`src/rtl/pending_priority_encoder.sv`:
```
// pending_priority_encoder
//   Captures event pulses into a sticky pending register. The lowest-index
//   pending bit is presented on a valid/ready output stage, and each bit is
//   cleared once the consumer accepts it. The block sits between event
//   sources and a consumer that is not always ready.
//
// Ports
//   clk        rising-edge clock
//   rst        asynchronous reset, active high
//   clr        synchronous clear of the pending register and the output stage
//   en         capture enable; req is ignored while low
//   req[N]     event inputs (multi-hot allowed), sampled on every edge
//   out_idx    encoded index of the request being served
//   out_valid  out_idx holds a valid index
//   out_ready  consumer accepts; a transfer is out_valid & out_ready
//   pending[N] sticky pending register, exposed for observability
//   overflow   one-cycle pulse: an event hit a bit that was already pending
//              and was not being served in that cycle
module pending_priority_encoder #(
    parameter  int N     = 4,
    localparam int IDX_W = $clog2(N)
) (
    input  logic             clk,
    input  logic             rst,
    input  logic             clr,
    input  logic             en,
    input  logic [N-1:0]     req,
    output logic [IDX_W-1:0] out_idx,
    output logic             out_valid,
    input  logic             out_ready,
    output logic [N-1:0]     pending,
    output logic             overflow
);

    typedef enum logic {IDLE = 1'b0, HOLD = 1'b1} state_t;

    state_t           state, state_n;
    logic [IDX_W-1:0] idx_n;
    logic             valid_n;
    logic [N-1:0]     pend_n;
    logic             ovf_n;

    logic             xfer;
    logic [N-1:0]     served;
    logic [N-1:0]     cap;
    logic [N-1:0]     rem;

    // Lowest set index wins. Scanning from the top down lets the last hit,
    // which is the lowest index, overwrite the result.
    function automatic logic [IDX_W-1:0] enc(input logic [N-1:0] v);
        logic [IDX_W-1:0] r;
        r = '0;
        for (int i = N - 1; i >= 0; i--) begin
            if (v[i]) r = IDX_W'(i);
        end
        return r;
    endfunction

    assign xfer   = out_valid & out_ready;
    assign served = xfer ? ({{(N-1){1'b0}}, 1'b1} << out_idx) : '0;
    assign cap    = en ? req : '0;
    // Bits captured on this edge are excluded here. They are only
    // considered once they are visible in pending, in the next cycle.
    assign rem    = pending & ~served;

    always_comb begin
        state_n = state;
        idx_n   = out_idx;
        valid_n = out_valid;
        // Serving a bit and re-requesting it in the same cycle keeps the bit
        // set. That case is not an overflow, because the old event was consumed.
        pend_n  = rem | cap;
        ovf_n   = |(cap & rem);

        case (state)
            IDLE: begin
                if (|pending) begin
                    idx_n   = enc(pending);
                    valid_n = 1'b1;
                    state_n = HOLD;
                end
            end
            HOLD: begin
                // Hold the index stable until it is accepted. A newly arrived
                // lower index never pre-empts the one already presented.
                if (xfer) begin
                    if (|rem) begin
                        idx_n = enc(rem);
                    end else begin
                        valid_n = 1'b0;
                        state_n = IDLE;
                    end
                end
            end
            default: begin
                state_n = IDLE;
                valid_n = 1'b0;
            end
        endcase

        // clr overrides capture and serving. A transfer already under way in
        // this cycle still completes from the consumer's side.
        if (clr) begin
            pend_n  = '0;
            valid_n = 1'b0;
            ovf_n   = 1'b0;
            state_n = IDLE;
        end
    end

    always_ff @(posedge clk or posedge rst) begin
        if (rst) begin
            state     <= IDLE;
            pending   <= '0;
            out_idx   <= '0;
            out_valid <= 1'b0;
            overflow  <= 1'b0;
        end else begin
            state     <= state_n;
            pending   <= pend_n;
            out_idx   <= idx_n;
            out_valid <= valid_n;
            overflow  <= ovf_n;
        end
    end

endmodule
```
`config.mk`:
```
export PLATFORM = ihp-sg13g2
export DESIGN_NAME = pending_priority_encoder
export DESIGN_NICKNAME = d
export VERILOG_FILES = /design/src/rtl/pending_priority_encoder.sv
export SDC_FILE = /design/constraint.sdc
export NUM_CORES = 1
export LEC_CHECK = 0
export ABC_AREA = 1
export BUFFER_PORTS_ARGS = -buffer_cell sg13g2_buf_4
export CAP_MARGIN = 20
export CORE_AREA = 20 20 83 86
export CTS_CLUSTER_DIAMETER = 100
export DETAILED_ROUTE_END_ITERATION = 6
export DIE_AREA = 0 0 103 106
export PLACE_DENSITY = 0.48
export RECOVER_POWER = 25
export SETUP_SLACK_MARGIN = 0.15
export SLEW_MARGIN = 30
export SYNTH_ARGS = -nofsm -noshare
export SYNTH_HDL_FRONTEND = slang
export SYNTH_SLANG_ARGS = --single-unit
```
`constraint.sdc`:
```
create_clock -name clk -period 1.06 [get_ports clk]
set_input_delay 0.159 -clock clk [delete_from_list [all_inputs] [get_ports clk]]
set_output_delay 0.159 -clock clk [all_outputs]
set_load 0.05 [all_outputs]
```
# ---- Word level (Yosys, flattened, before mapping)
# Cells that the tools add are included.
dict set report word_totals {
  register_bits 9
  latch_bits 0
  ramBits 0
  mem_bits_ro 0
  inputBits 9
  output_inout_bits 8
  mem_count 0
}
dict set report classes {
  addsub 0
  n_mul 0
  div 0
  magnitude_cmp 0
  eq_ne 6
  shift 1
  n_mux 26
  bitwise 6
  reduce_logical 5
}
# cell count
set op_table {}
lappend op_table {{two-way mux 2 bit} 11}
lappend op_table {{two-way mux 4 bit} 3}
lappend op_table {{OR reduction 4 bit} 3}
lappend op_table {{two-way mux 1 bit} 9}
lappend op_table {{bitwise AND 4 bit} 2}
lappend op_table {{!= test 3 bit (second input constant)} 2}
lappend op_table {{AND reduction 3 bit} 2}
lappend op_table {{!= test 2 x 1 -> 1 bit (second input constant)} 2}
lappend op_table {{NOT 4 bit} 1}
lappend op_table {{OR 4 bit} 1}
lappend op_table {{case mux 1 bit (2 select lines)} 2}
lappend op_table {{case mux 2 bit (2 select lines)} 1}
lappend op_table {{<< shifter 1 x 2 -> 4 bit (first input constant)} 1}
lappend op_table {{!= test 3 x 2 -> 1 bit (second input constant)} 1}
lappend op_table {{!= test 2 bit (second input constant)} 1}
lappend op_table {{bitwise AND 1 bit} 1}
lappend op_table {{NOT 1 bit} 1}

# ---- Depth between registers and ports, before layout
# Gate-level depths: netlist (run 1).
dict set report depth {
  word_depth 11
  depth_mapped 10
  ltp_nobuf 10
}

# ---- Worst setup path after synthesis (run 1)
# Ideal clock, no wire load.
dict set report synth_path {
  path_type {register -> register}
  from {reg out_valid}
  to {reg out_idx[0]}
  setup_time_ps 120
  arrival_time_ps 878
  path_slack_ps 62
  stages_incl_launch_ff 10
  period_less_slack_ps 998
  cell_sequence {dfrbpq_1 > nand2_2 > nor2_2 > nor2_2 > nor2_2 > nand2_2 > nand2_2 > nand2_2 > nand2_1 > nand2_1}
}
dict set report synth_via {
  elab_chain_len 11
  word_cells_on_any_way 15
  cone_classes {2 x eq/ne; 8 x mux; 3 x bitwise; 2 x reduce/logical}
}
# item line_no
set synth_lines {}
lappend synth_lines {{start, declared} 29} ;# output logic out_valid,
lappend synth_lines {{start signal, assigned} 122} ;# out_valid <= valid_n;
lappend synth_lines {{bitwise AND 1 bit *} 59} ;# assign xfer = out_valid & out_ready;
lappend synth_lines {{two-way mux 4 bit} 60} ;# assign served = xfer ? ({{(N-1){1'b0}}, 1'b1} << out_idx) : '0;
lappend synth_lines {{NOT 4 bit} 64} ;# assign rem = pending & ~served;
lappend synth_lines {{bitwise AND 4 bit} 64}
lappend synth_lines {{two-way mux 2 bit (4 in a row)} 54} ;# if (v[i]) r = IDX_W'(i);
lappend synth_lines {{two-way mux 2 bit} 87} ;# if (|rem) begin
lappend synth_lines {{two-way mux 2 bit} 86} ;# if (xfer) begin
lappend synth_lines {{case mux 2 bit (2 select lines)} 75} ;# case (state)
lappend synth_lines {{end signal, assigned} 121} ;# out_idx <= idx_n;
lappend synth_lines {{end, declared} 28} ;# output logic [IDX_W-1:0] out_idx,
# Every way passes the cells marked *; elsewhere a longest branch is shown, timed or not. The select of a mux whose other input is x is not followed.
# A chain may end at the register's enable or synchronous reset.

# ---- Worst setup path in the final report (run 1)
dict set report layout_path {
  from {reg out_valid}
  to {reg out_idx[1]}
}
# Same word-level chain as after synthesis.

==> run_results.csv, run 1 <==
group,metric,value,unit
yosys,syn_nets,90,
sta,skew,0.00110,ns
cells_and_area,drive_gt1_frac,0.402,
floorplanning,initial_core_util,0.273,
critical_path,worst-setup-path-type,"reg -> reg",
routing,viasPerCell,5.19,
job,drv_cap,0,
routing,routed_wl,2060,µm
cells_and_area,fill_cells,267,
cells_and_area,finalNetCount,117,
clock_tree,cts_sinks,9,
sta,relSlewSlack,0.915,
routing,num_vias,555,
global_route,grt_max_degree,9,
routing,drt-initial-drc-count,26,
cells_and_area,syn_to_final_growth,34.4,%
sta,post-route-period-util,0.835,
clock_tree,path_clk_slew,0.05,ns
sta,fin_crit,0.885,ns
power,p_leak,152,nW
yosys,yosysWarnings,1,
cells_and_area,antenna_cells,0,
critical_path,required,1.11,ns
critical_path,cp.arrival,0.93,ns
sta,timing.fmax,1130,MHz
critical_path,crit_slowest_cell,"dfrbpq_2",
critical_path,cpMostUsedCell,"nand2_2",
critical_path,crit_path_end_kind,"flip-flop",
floorplanning,dieWidth,103,µm
placement,portBuffers,16,
yosys,synth_top_cell_by_area,"dfrbpq_1",
yosys,yosysUniqueCellTypes,16,
global_route,gr-usage-metal3,0.0438,
critical_path,crit_family,"simple AND/OR/NAND/NOR gates",
routing,drc,0,
routing,post_drt_wl_per_cell,19.2,µm
global_route,use_metal4,0,
yosys,ys_ff_latch,9,
power,worst_ir_drop_vdd,2.98,mV
power,swShare,0.281,
critical_path,critPathMaxFanout,6,
floorplanning,core_area,0.00377,mm²
clock_tree,clock_path_buffers,2,
routing,dr.pass1.iters,4,
sta,rsz0062_at_grt,"yes",
floorplanning,die_h,106,µm
routing,ant_nets,0,
clock_tree,cts-root-buf,"buf_2",
yosys,yosys_most_used_dff,"dfrbpq_1",
sta,setup_viol_count_final,0,
sta,setup_tns,0,ns
clock_tree,cts_buffers,3,
power,power_frac_clock,0.138,
global_route,grt_pass1_wl,3320,µm
global_route,antenna_found_initial,0,
yosys,syn-instance-count,81,
placement,globalplace.congestion,0.503,
floorplanning,nWellTaps,0,
yosys,synth-seq-area-share,0.429,
sta,hold_slack,0.142,ns
power,seqPwrFrac,0.577,
floorplanning,ios,17,
critical_path,critical_path.max_stage_delay,0.20,ns
yosys,synth_top_area_share,0.429,
sta,tightest_slew,0.214,ns
power,cellInternalPower,0.682,mW
global_route,use_metal2,0.0749,
yosys,synth_area,0.00103,mm²
sta,hold_viol,0,
yosys,synth.avg_cell_area,12.7,µm²
power,power_density,687,mW/mm²
critical_path,timing.critical_path.buf_inv,1,
critical_path,crit_chain,"nand2_2, inv_2, a21oi_2, nor2_2, nand2_2, nand2_2, nand2_2, nand2_1, nand2_1",
placement,dp_hpwl,1650,µm
sta,drv_fanout,0,
global_route,grt_pass1_vias,572,
floorplanning,die_area,0.0109,mm²
clock_tree,clock_latency,0.16,ns
clock_tree,htree_levels,1,
power,p_switching,0.267,mW
placement,dpl-instance-area,0.00128,mm²
power,combPwrFrac,0.285,
sta,maxSlewViolCount,0,
run_status,status,"completed",
global_route,busiest_layer,"Metal2",
power,totalPowerFinal,0.949,mW
cells_and_area,layout_common_cells,"nand2_1 (15), buf_4 (15), inv_1 (12)",
floorplanning,num_rows,16,
clock_tree,cts_tree,"built",
critical_path,setup.worst_path.start_class,"flip-flop",
global_route,grt-ovfl-total,0,
yosys,synthTopCellsByArea,"dfrbpq_1 (43%), nand2_1 (13%), nor2_1 (8.5%)",
cells_and_area,fin_area,0.00138,mm²
clock_tree,cts_hold_buf,0,
global_route,grtUsageTotal,0.0285,
min_path,hold_class,"in -> reg",
==> synth_stat cells, types with 2 or more instances <==
| cell | number |
|---|---|
| a21oi_1 | 6 |
| dfrbpq_1 | 9 |
| inv_1 | 11 |
| nand2_1 | 19 |
| nand2_2 | 5 |
| nand3_1 | 5 |
| nor2_1 | 12 |
| nor2_2 | 5 |
| o21ai_1 | 2 |
==> logic make-up after synthesis <==
group,count (synthesis),synth area share
compound gates,9,0.0847
buf+inv,12,0.0653
flops,9,0.429
simple gates,51,0.422
==> routing by layer <==
layer   share of wire  wire length (µm)
Metal2           0.58              1180
Metal3           0.41               850
Metal4          0.011                22
Metal5              0                 0
==> power by group through the flow <==
stage               clock network, mW  registers [mW]  logic (mW)
floorplan                           0           0.607       0.104
global placement                    0           0.555       0.252
detailed placement                  0           0.556       0.248
CTS                             0.140           0.549       0.249
global route                    0.162           0.550       0.296
finish                          0.131           0.548       0.270
==> repair_timing <==
action                     CTS  global route
setup endpoints to repair    0             5
setup buffers                0             5
gates resized for setup      0             7
==> flip-flops by register name, indices dropped and copies added (netlist names) <==
register and count:
state 1, out_valid 1, out_idx 2, pending 4, overflow 1
==> cell type report <==
cell class                      count  area, µm²  area share
Multi-Input combinational cell     60        557       0.403
Sequential cell                     9        450       0.325
Timing Repair Buffer               22        276       0.199
Inverter                           12       67.1      0.0486
Clock buffer                        3       27.2      0.0197
Clock inverter                      1       5.44     0.00394
==> worst paths after layout <==
path / startpoint / end / slack (ns) / depth (start not counted)
worst max-delay path: out_valid / out_idx[1] / 0.18 / 9
worst min-delay path: clr / pending[3] / 0.14 / 2
worst max register to register: out_valid / out_idx[1] / 0.18 / 9
worst min register to register: out_idx[1] / out_idx[1] / 0.34 / 2
max in group asynchronous: rst / out_idx[0] / 0.42 / 3
min in group asynchronous: rst / pending[2] / 0.51 / 2
==> per-stage QoR <==
step | utilization | instances | worst slack, ns
after floorplan | - | 81 | 0.164
after global placement | 0.338 | 98 | 0.145
after detailed placement | 0.338 | 98 | 0.150
after CTS | 0.347 | 102 | 0.170
after global routing | 0.366 | 107 | 0.0888
final | 0.366 | 107 | 0.175
(Power assumes the default switching activity.)
==> run 2: changes to the inputs <==
--- a/config.mk
+++ b/config.mk
@@ -12,7 +12,7 @@
 export CTS_CLUSTER_DIAMETER = 100
 export DETAILED_ROUTE_END_ITERATION = 6
 export DIE_AREA = 0 0 103 106
-export PLACE_DENSITY = 0.48
+export PLACE_DENSITY = 0.5
 export RECOVER_POWER = 25
 export SETUP_SLACK_MARGIN = 0.15
 export SLEW_MARGIN = 30
==> constraint.sdc (replaced) <==
create_clock -name clk -period 0.8 [get_ports clk]
set_input_delay 0.12 -clock clk [delete_from_list [all_inputs] [get_ports clk]]
set_output_delay 0.12 -clock clk [all_outputs]
set_load 0.05 [all_outputs]
==> run 2 against run 1 <==
  * The run now ends with negative setup slack unresolved
  * Hold slack lost 0.040 ns
  * Clock skew grew 0.0014 ns
  * Routed wire length grew 16%
  * First-iteration DRC count grew 58%
  * Maximum frequency shrank 4.4%
  * Clock-buffer cell count is the same
  * Total power grew 55%
  * Sequential cell count is the same
  * Sequential share of layout area shrank 6.0 points
  * Largest cell class is now non-clock buffers
==> run_results.csv, run 2 (synthesis results as in run 1) <==
group,metric,value,unit
routing,wl_metal2,1360,µm
cells_and_area,antenna_cells,0,
floorplanning,nWellTaps,0,
critical_path,cp.arrival,0.97,ns
cells_and_area,finalNetCount,130,
sta,skew,0.00246,ns
cells_and_area,syn_to_final_growth,65.8,%
sta,rsz0062_at_grt,"yes",
critical_path,reg2reg_to,"overflow",
critical_path,crit_family,"simple AND/OR/NAND/NOR gates",
critical_path,reg2reg_slack,-0.13,ns
sta,drv_fanout,0,
critical_path,crit_chain,"nand2_2, inv_2, a21oi_2, buf_4, inv_1, nor2_1, nor4_1, nor2_1",
placement,post-place-ws,-0.0678,ns
routing,drt-initial-drc-count,41,
min_path,hold_start,"clr",
cells_and_area,final_common_cell,"nand2_1",
cells_and_area,top_regs,"pending (4), out_idx (2)",
global_route,antenna_found_initial,0,
global_route,grt_pass1_vias,641,
min_path,min_path_cells,2,
cells_and_area,layout_common_cells,"nand2_1 (13), inv_1 (11), nand2_2 (11), buf_4 (11)",
critical_path,critPathMaxFanout,6,
floorplanning,core_area,0.00377,mm²
placement,globalplace.congestion,0.494,
global_route,grt-ovfl-total,0,
cells_and_area,seqCellArea,454,µm²
run_status,status,"finished, violations left",
critical_path,cp_num_cells,8,
critical_path,crit_path_end_kind,"flip-flop",
sta,relSlewSlack,0.937,
routing,wl_metal3,984,µm
critical_path,cpMostUsedCell,"nor2_1",
clock_tree,cts_sinks,9,
critical_path,rr_worst_depth,8,
routing,ant_nets,0,
sta,setup_viol_count_final,6,
sta,post-route-period-util,1.16,
routing,post_drt_wl_per_cell,19.9,µm
critical_path,crit_slowest_cell,"dfrbpq_2",
critical_path,setup.worst_path.start_class,"flip-flop",
global_route,grt_max_degree,7,
min_path,holdPathEnd,"pending[2]",
clock_tree,cts-root-buf,"buf_2",
floorplanning,die_area,0.0109,mm²
floorplanning,dieWidth,103,µm
floorplanning,num_rows,16,
routing,drc,0,
power,power_density,862,mW/mm²
cells_and_area,utilization,0.452,
critical_path,crit_start,"out_valid",
global_route,grtUsageTotal,0.0317,
clock_tree,path_clk_slew,0.06,ns
min_path,hold_class,"in -> reg",
clock_tree,clock_path_buffers,2,
sta,maxSlewViolCount,0,
sta,timing.fmax,1080,MHz
clock_tree,htree_levels,1,
clock_tree,cts_buffers,3,
sta,setup_tns,-0.420,ns
cells_and_area,layoutNonFillerInstCount,120,
routing,dr.pass1.iters,4,
clock_tree,cts_tree,"built",
routing,routed_wl,2390,µm
critical_path,r2r_start,"out_valid",
sta,tightest_slew,0.157,ns
cells_and_area,multiInputGateArea,561,µm²
cells_and_area,largest_reg_flops,4,
floorplanning,initial_core_util,0.273,
placement,placedCellCount,111,
placement,dp_hpwl,1910,µm
sta,hold_viol,0,
floorplanning,ios,17,
cells_and_area,fill_cells,247,
cells_and_area,largest_register,"pending",
power,worst_ir_drop_vdd,5.73,mV
power,totalPowerFinal,1.47,mW
sta,fin_crit,0.926,ns
routing,num_vias,614,
cells_and_area,drive_gt1_frac,0.483,
critical_path,critical_path.max_stage_delay,0.20,ns
placement,portBuffers,16,
job,drv_cap,0,
clock_tree,clock_latency,0.16,ns
floorplanning,die_h,106,µm
routing,dr_wl_metal4,41,µm
critical_path,worst-setup-path-type,"reg -> reg",
sta,timing.final.ws_setup,-0.126,ns
critical_path,required,0.85,ns
critical_path,timing.critical_path.buf_inv,3,
power,p_leak,142,nW
routing,viasPerCell,5.12,
global_route,grt_pass1_wl,3710,µm
run_status,violations,"negative setup slack",
## run 2: changes by cell type in the layout (fill, tap and decap cells not counted), moves of 3 or more
cell / change
buf_8: +8
buf_1: +4
buf_4: -4
buf_16: +3
## run 2: final cells by class
cell class	instances	area share
Sequential cell	9	0.266
Timing Repair Buffer	35	0.346
Clock inverter	1	0.00319
Clock buffer	3	0.0160
Inverter	12	0.0404
Multi-Input combinational cell	60	0.329
## run 2: layer usage
layer   share of wire  GRT usage  vias to the layer above
Metal1              -          -                      340
Metal2           0.57     0.0846                      262
Metal3           0.41     0.0477                       12
Metal4          0.017          0                        0
Metal5              0          0                        -
## run 2: timing repair
| action | 4_1_cts | 5_1_grt |
|---|---|---|
| setup buffers | 1 | 4 |
| resized for setup | 14 | 17 |
| pin swaps | 2 | 4 |
| hold endpoints to repair | 0 | 0 |
| hold buffers | 0 | 0 |
| setup endpoints to repair | 14 | 14 |
## run 2: where the power goes
group          internal [mW]  switching, mW  total, mW
combinational          0.301          0.263      0.564
sequential             0.686         0.0408      0.727
clock                 0.0783          0.100      0.179
total                   1.07          0.404       1.47
## run 2: stage by stage
stage,instance area (µm²),hold slack (ns)
6_report,1710,0.102
5_1_grt,1710,0.0919
4_1_cts,1570,0.0968
3_5_place_dp,1390,0.275
3_3_place_gp,1390,0.275
2_1_floorplan,1040,0.173
## run 2: worst max path at each step
stage                       to  slack, ns
floorplan           out_idx[1]      -0.09
global placement    out_idx[0]      -0.06
detailed placement  out_idx[0]      -0.07
CTS                 out_idx[0]      -0.08
global route        out_idx[0]      -0.18
finish                overflow      -0.13
==> run 3: changes to the inputs <==
==> constraint.sdc (replaced) <==
create_clock -name clk -period 0.8 [get_ports clk]
set_input_delay 0.12 -clock clk [delete_from_list [all_inputs] [get_ports clk]]
set_output_delay 0.12 -clock clk [all_outputs]
set_load 0.01 [all_outputs]
==> run 3 against run 2 <==
  * Sequential power fell by 1%
  * Global-route usage shrank 0.20 points
  * Via count fell by 1.3%
  * Core utilization fell by 3.3 points
  * Critical path depth unchanged
  * Largest cell class is now multi-input gates
  * Critical endpoint unchanged
  * Register-to-register slack improved by 0.06 ns
  * Maximum frequency is 6.6% higher
  * Worst setup slack better by 0.058 ns
  * Critical path type unchanged
  * The run still ends with negative setup slack unresolved
  * Cell area decreased by 7.2%
  * Sequential share of layout area grew 1.6 points
==> run_results.csv, run 3 (synthesis results as in run 1) <==
group,metric,value,unit
global_route,grt_max_degree,8,
clock_tree,cts_hold_buf,0,
cells_and_area,finalNetCount,133,
cells_and_area,antenna_cells,0,
routing,dr_wl_metal4,6,µm
power,totalPowerFinal,1.29,mW
floorplanning,dieWidth,103,µm
routing,drt-initial-drc-count,38,
sta,post-route-period-util,1.08,
critical_path,crit_slowest_cell,"dfrbpq_2",
cells_and_area,layout_common_cells,"nand2_1 (17), buf_1 (13), buf_4 (11)",
critical_path,reg2reg_slack,-0.07,ns
sta,rsz0062_at_grt,"yes",
critical_path,required,0.85,ns
routing,viasPerCell,4.93,
cells_and_area,drive_gt1_frac,0.431,
routing,wl_metal2,1240,µm
sta,fin_crit,0.868,ns
cells_and_area,largest_register,"pending",
global_route,antenna_found_initial,0,
power,power_density,817,mW/mm²
clock_tree,cts-root-buf,"buf_2",
floorplanning,initial_core_util,0.273,
routing,dr.pass1.iters,4,
clock_tree,path_clk_slew,0.06,ns
cells_and_area,syn_to_final_growth,53.8,%
floorplanning,die_h,106,µm
critical_path,crit_path_end_kind,"flip-flop",
min_path,hold_class,"in -> reg",
global_route,grt_pass1_vias,656,
floorplanning,ios,17,
clock_tree,cts_buffers,3,
floorplanning,num_rows,16,
placement,dp_hpwl,1790,µm
routing,post_drt_wl_per_cell,18.0,µm
cells_and_area,top_regs,"pending (4), out_idx (2)",
sta,skew,0.00454,ns
critical_path,cpMostUsedCell,"inv_2",
critical_path,cp.arrival,0.92,ns
sta,setup_viol_count_final,6,
sta,timing.final.ws_setup,-0.0679,ns
global_route,grtUsageTotal,0.0297,
cells_and_area,largest_reg_flops,4,
clock_tree,clock_path_buffers,2,
floorplanning,die_area,0.0109,mm²
sta,timing.fmax,1150,MHz
routing,wl_metal3,958,µm
sta,maxSlewViolCount,0,
critical_path,critPathMaxFanout,6,
floorplanning,nWellTaps,0,
sta,hold_slack,0.0979,ns
global_route,grt_pass1_wl,3610,µm
sta,hold_viol,0,
routing,routed_wl,2210,µm
run_status,violations,"negative setup slack",
global_route,grt-ovfl-total,0,
cells_and_area,layoutNonFillerInstCount,123,
routing,ant_nets,0,
placement,placedCellCount,113,
clock_tree,clock_latency,0.16,ns
critical_path,crit_chain,"nand2_2, inv_2, a21oi_2, buf_1, inv_2, nor2_2, nor4_2, nor2_1",
clock_tree,cts_tree,"built",
sta,drv_fanout,0,
cells_and_area,fill_cells,252,
critical_path,setup.worst_path.start_class,"flip-flop",
clock_tree,cts_sinks,9,
critical_path,crit_family,"simple AND/OR/NAND/NOR gates",
routing,drc,0,
sta,relSlewSlack,0.938,
sta,tightest_slew,0.155,ns
power,p_leak,146,nW
cells_and_area,final_common_cell,"nand2_1",
critical_path,critical_path.max_stage_delay,0.20,ns
run_status,status,"finished, violations left",
clock_tree,htree_levels,1,
critical_path,timing.critical_path.buf_inv,3,
routing,highest_layer,"Metal4",
critical_path,worst-setup-path-type,"reg -> reg",
floorplanning,core_area,0.00377,mm²
power,worst_ir_drop_vdd,8.04,mV
job,drv_cap,0,
placement,portBuffers,16,
routing,num_vias,606,
placement,globalplace.congestion,0.499,
==> run 3: cell types whose count changed in the layout (fill, tap and decap cells not counted) <==
cell and change:
buf_2 +5, dfrbpq_1 +4, dfrbpq_2 -4, nand2_1 +4
nand2_2 -4, buf_1 +3, buf_16 -3, buf_8 -2
inv_1 -2, inv_2 +2, nor4_1 -1, nor4_2 +1
==> run 3: cell type report <==
type	instances	area, µm²	area share
clock buffer	3	27.2	0.0172
clock inverter	1	5.44	0.00344
inverter	12	72.6	0.0459
multi-input combinational	60	557	0.352
sequential	9	446	0.282
timing repair buffer	38	474	0.299
==> run 3: worst paths after layout <==
| kind | startpoint | to | cells past startpoint |
|---|---|---|---|
| max | out_valid | overflow | 8 |
| min | clr | pending[0] | 2 |
| max reg2reg | out_valid | overflow | 8 |
| min reg2reg | state | out_idx[1] | 4 |
| max in group asynchronous | rst | pending[3] | 3 |
| min in group asynchronous | rst | out_valid | 2 |
==> run 3: power breakdown <==
group / internal (mW) / switching, mW / total, mW
Clock: 0.0783 / 0.101 / 0.179
Sequential: 0.681 / 0.0358 / 0.717
Combinational: 0.222 / 0.174 / 0.396
==> run 3: timing repair <==
action | 4_1_cts | 5_1_grt
setup buffers | 3 | 3
setup endpoints to repair | 14 | 14
endpoints found under the hold margin | 0 | 0
pin swaps | 1 | 1
gates resized for setup | 8 | 13
==> run 3: metrics by stage <==
step	utilization	setup TNS (ns)	area, µm²	setup WS [ns]
final	0.419	-0.246	1580	-0.0679
after global routing	0.419	-0.675	1580	-0.150
after CTS	0.398	-0.247	1500	-0.0703
after detailed placement	0.373	-0.194	1410	-0.0576
after global placement	0.373	-0.210	1410	-0.0564
after floorplan	-	-0.00562	1040	-0.00283
==> run 3: routing by layer <==
metal   vias to the layer above  GRT usage
Metal3                        2     0.0471
Metal2                      261     0.0759
Metal4                        0          0
Metal5                        -          0
Metal1                      343          -
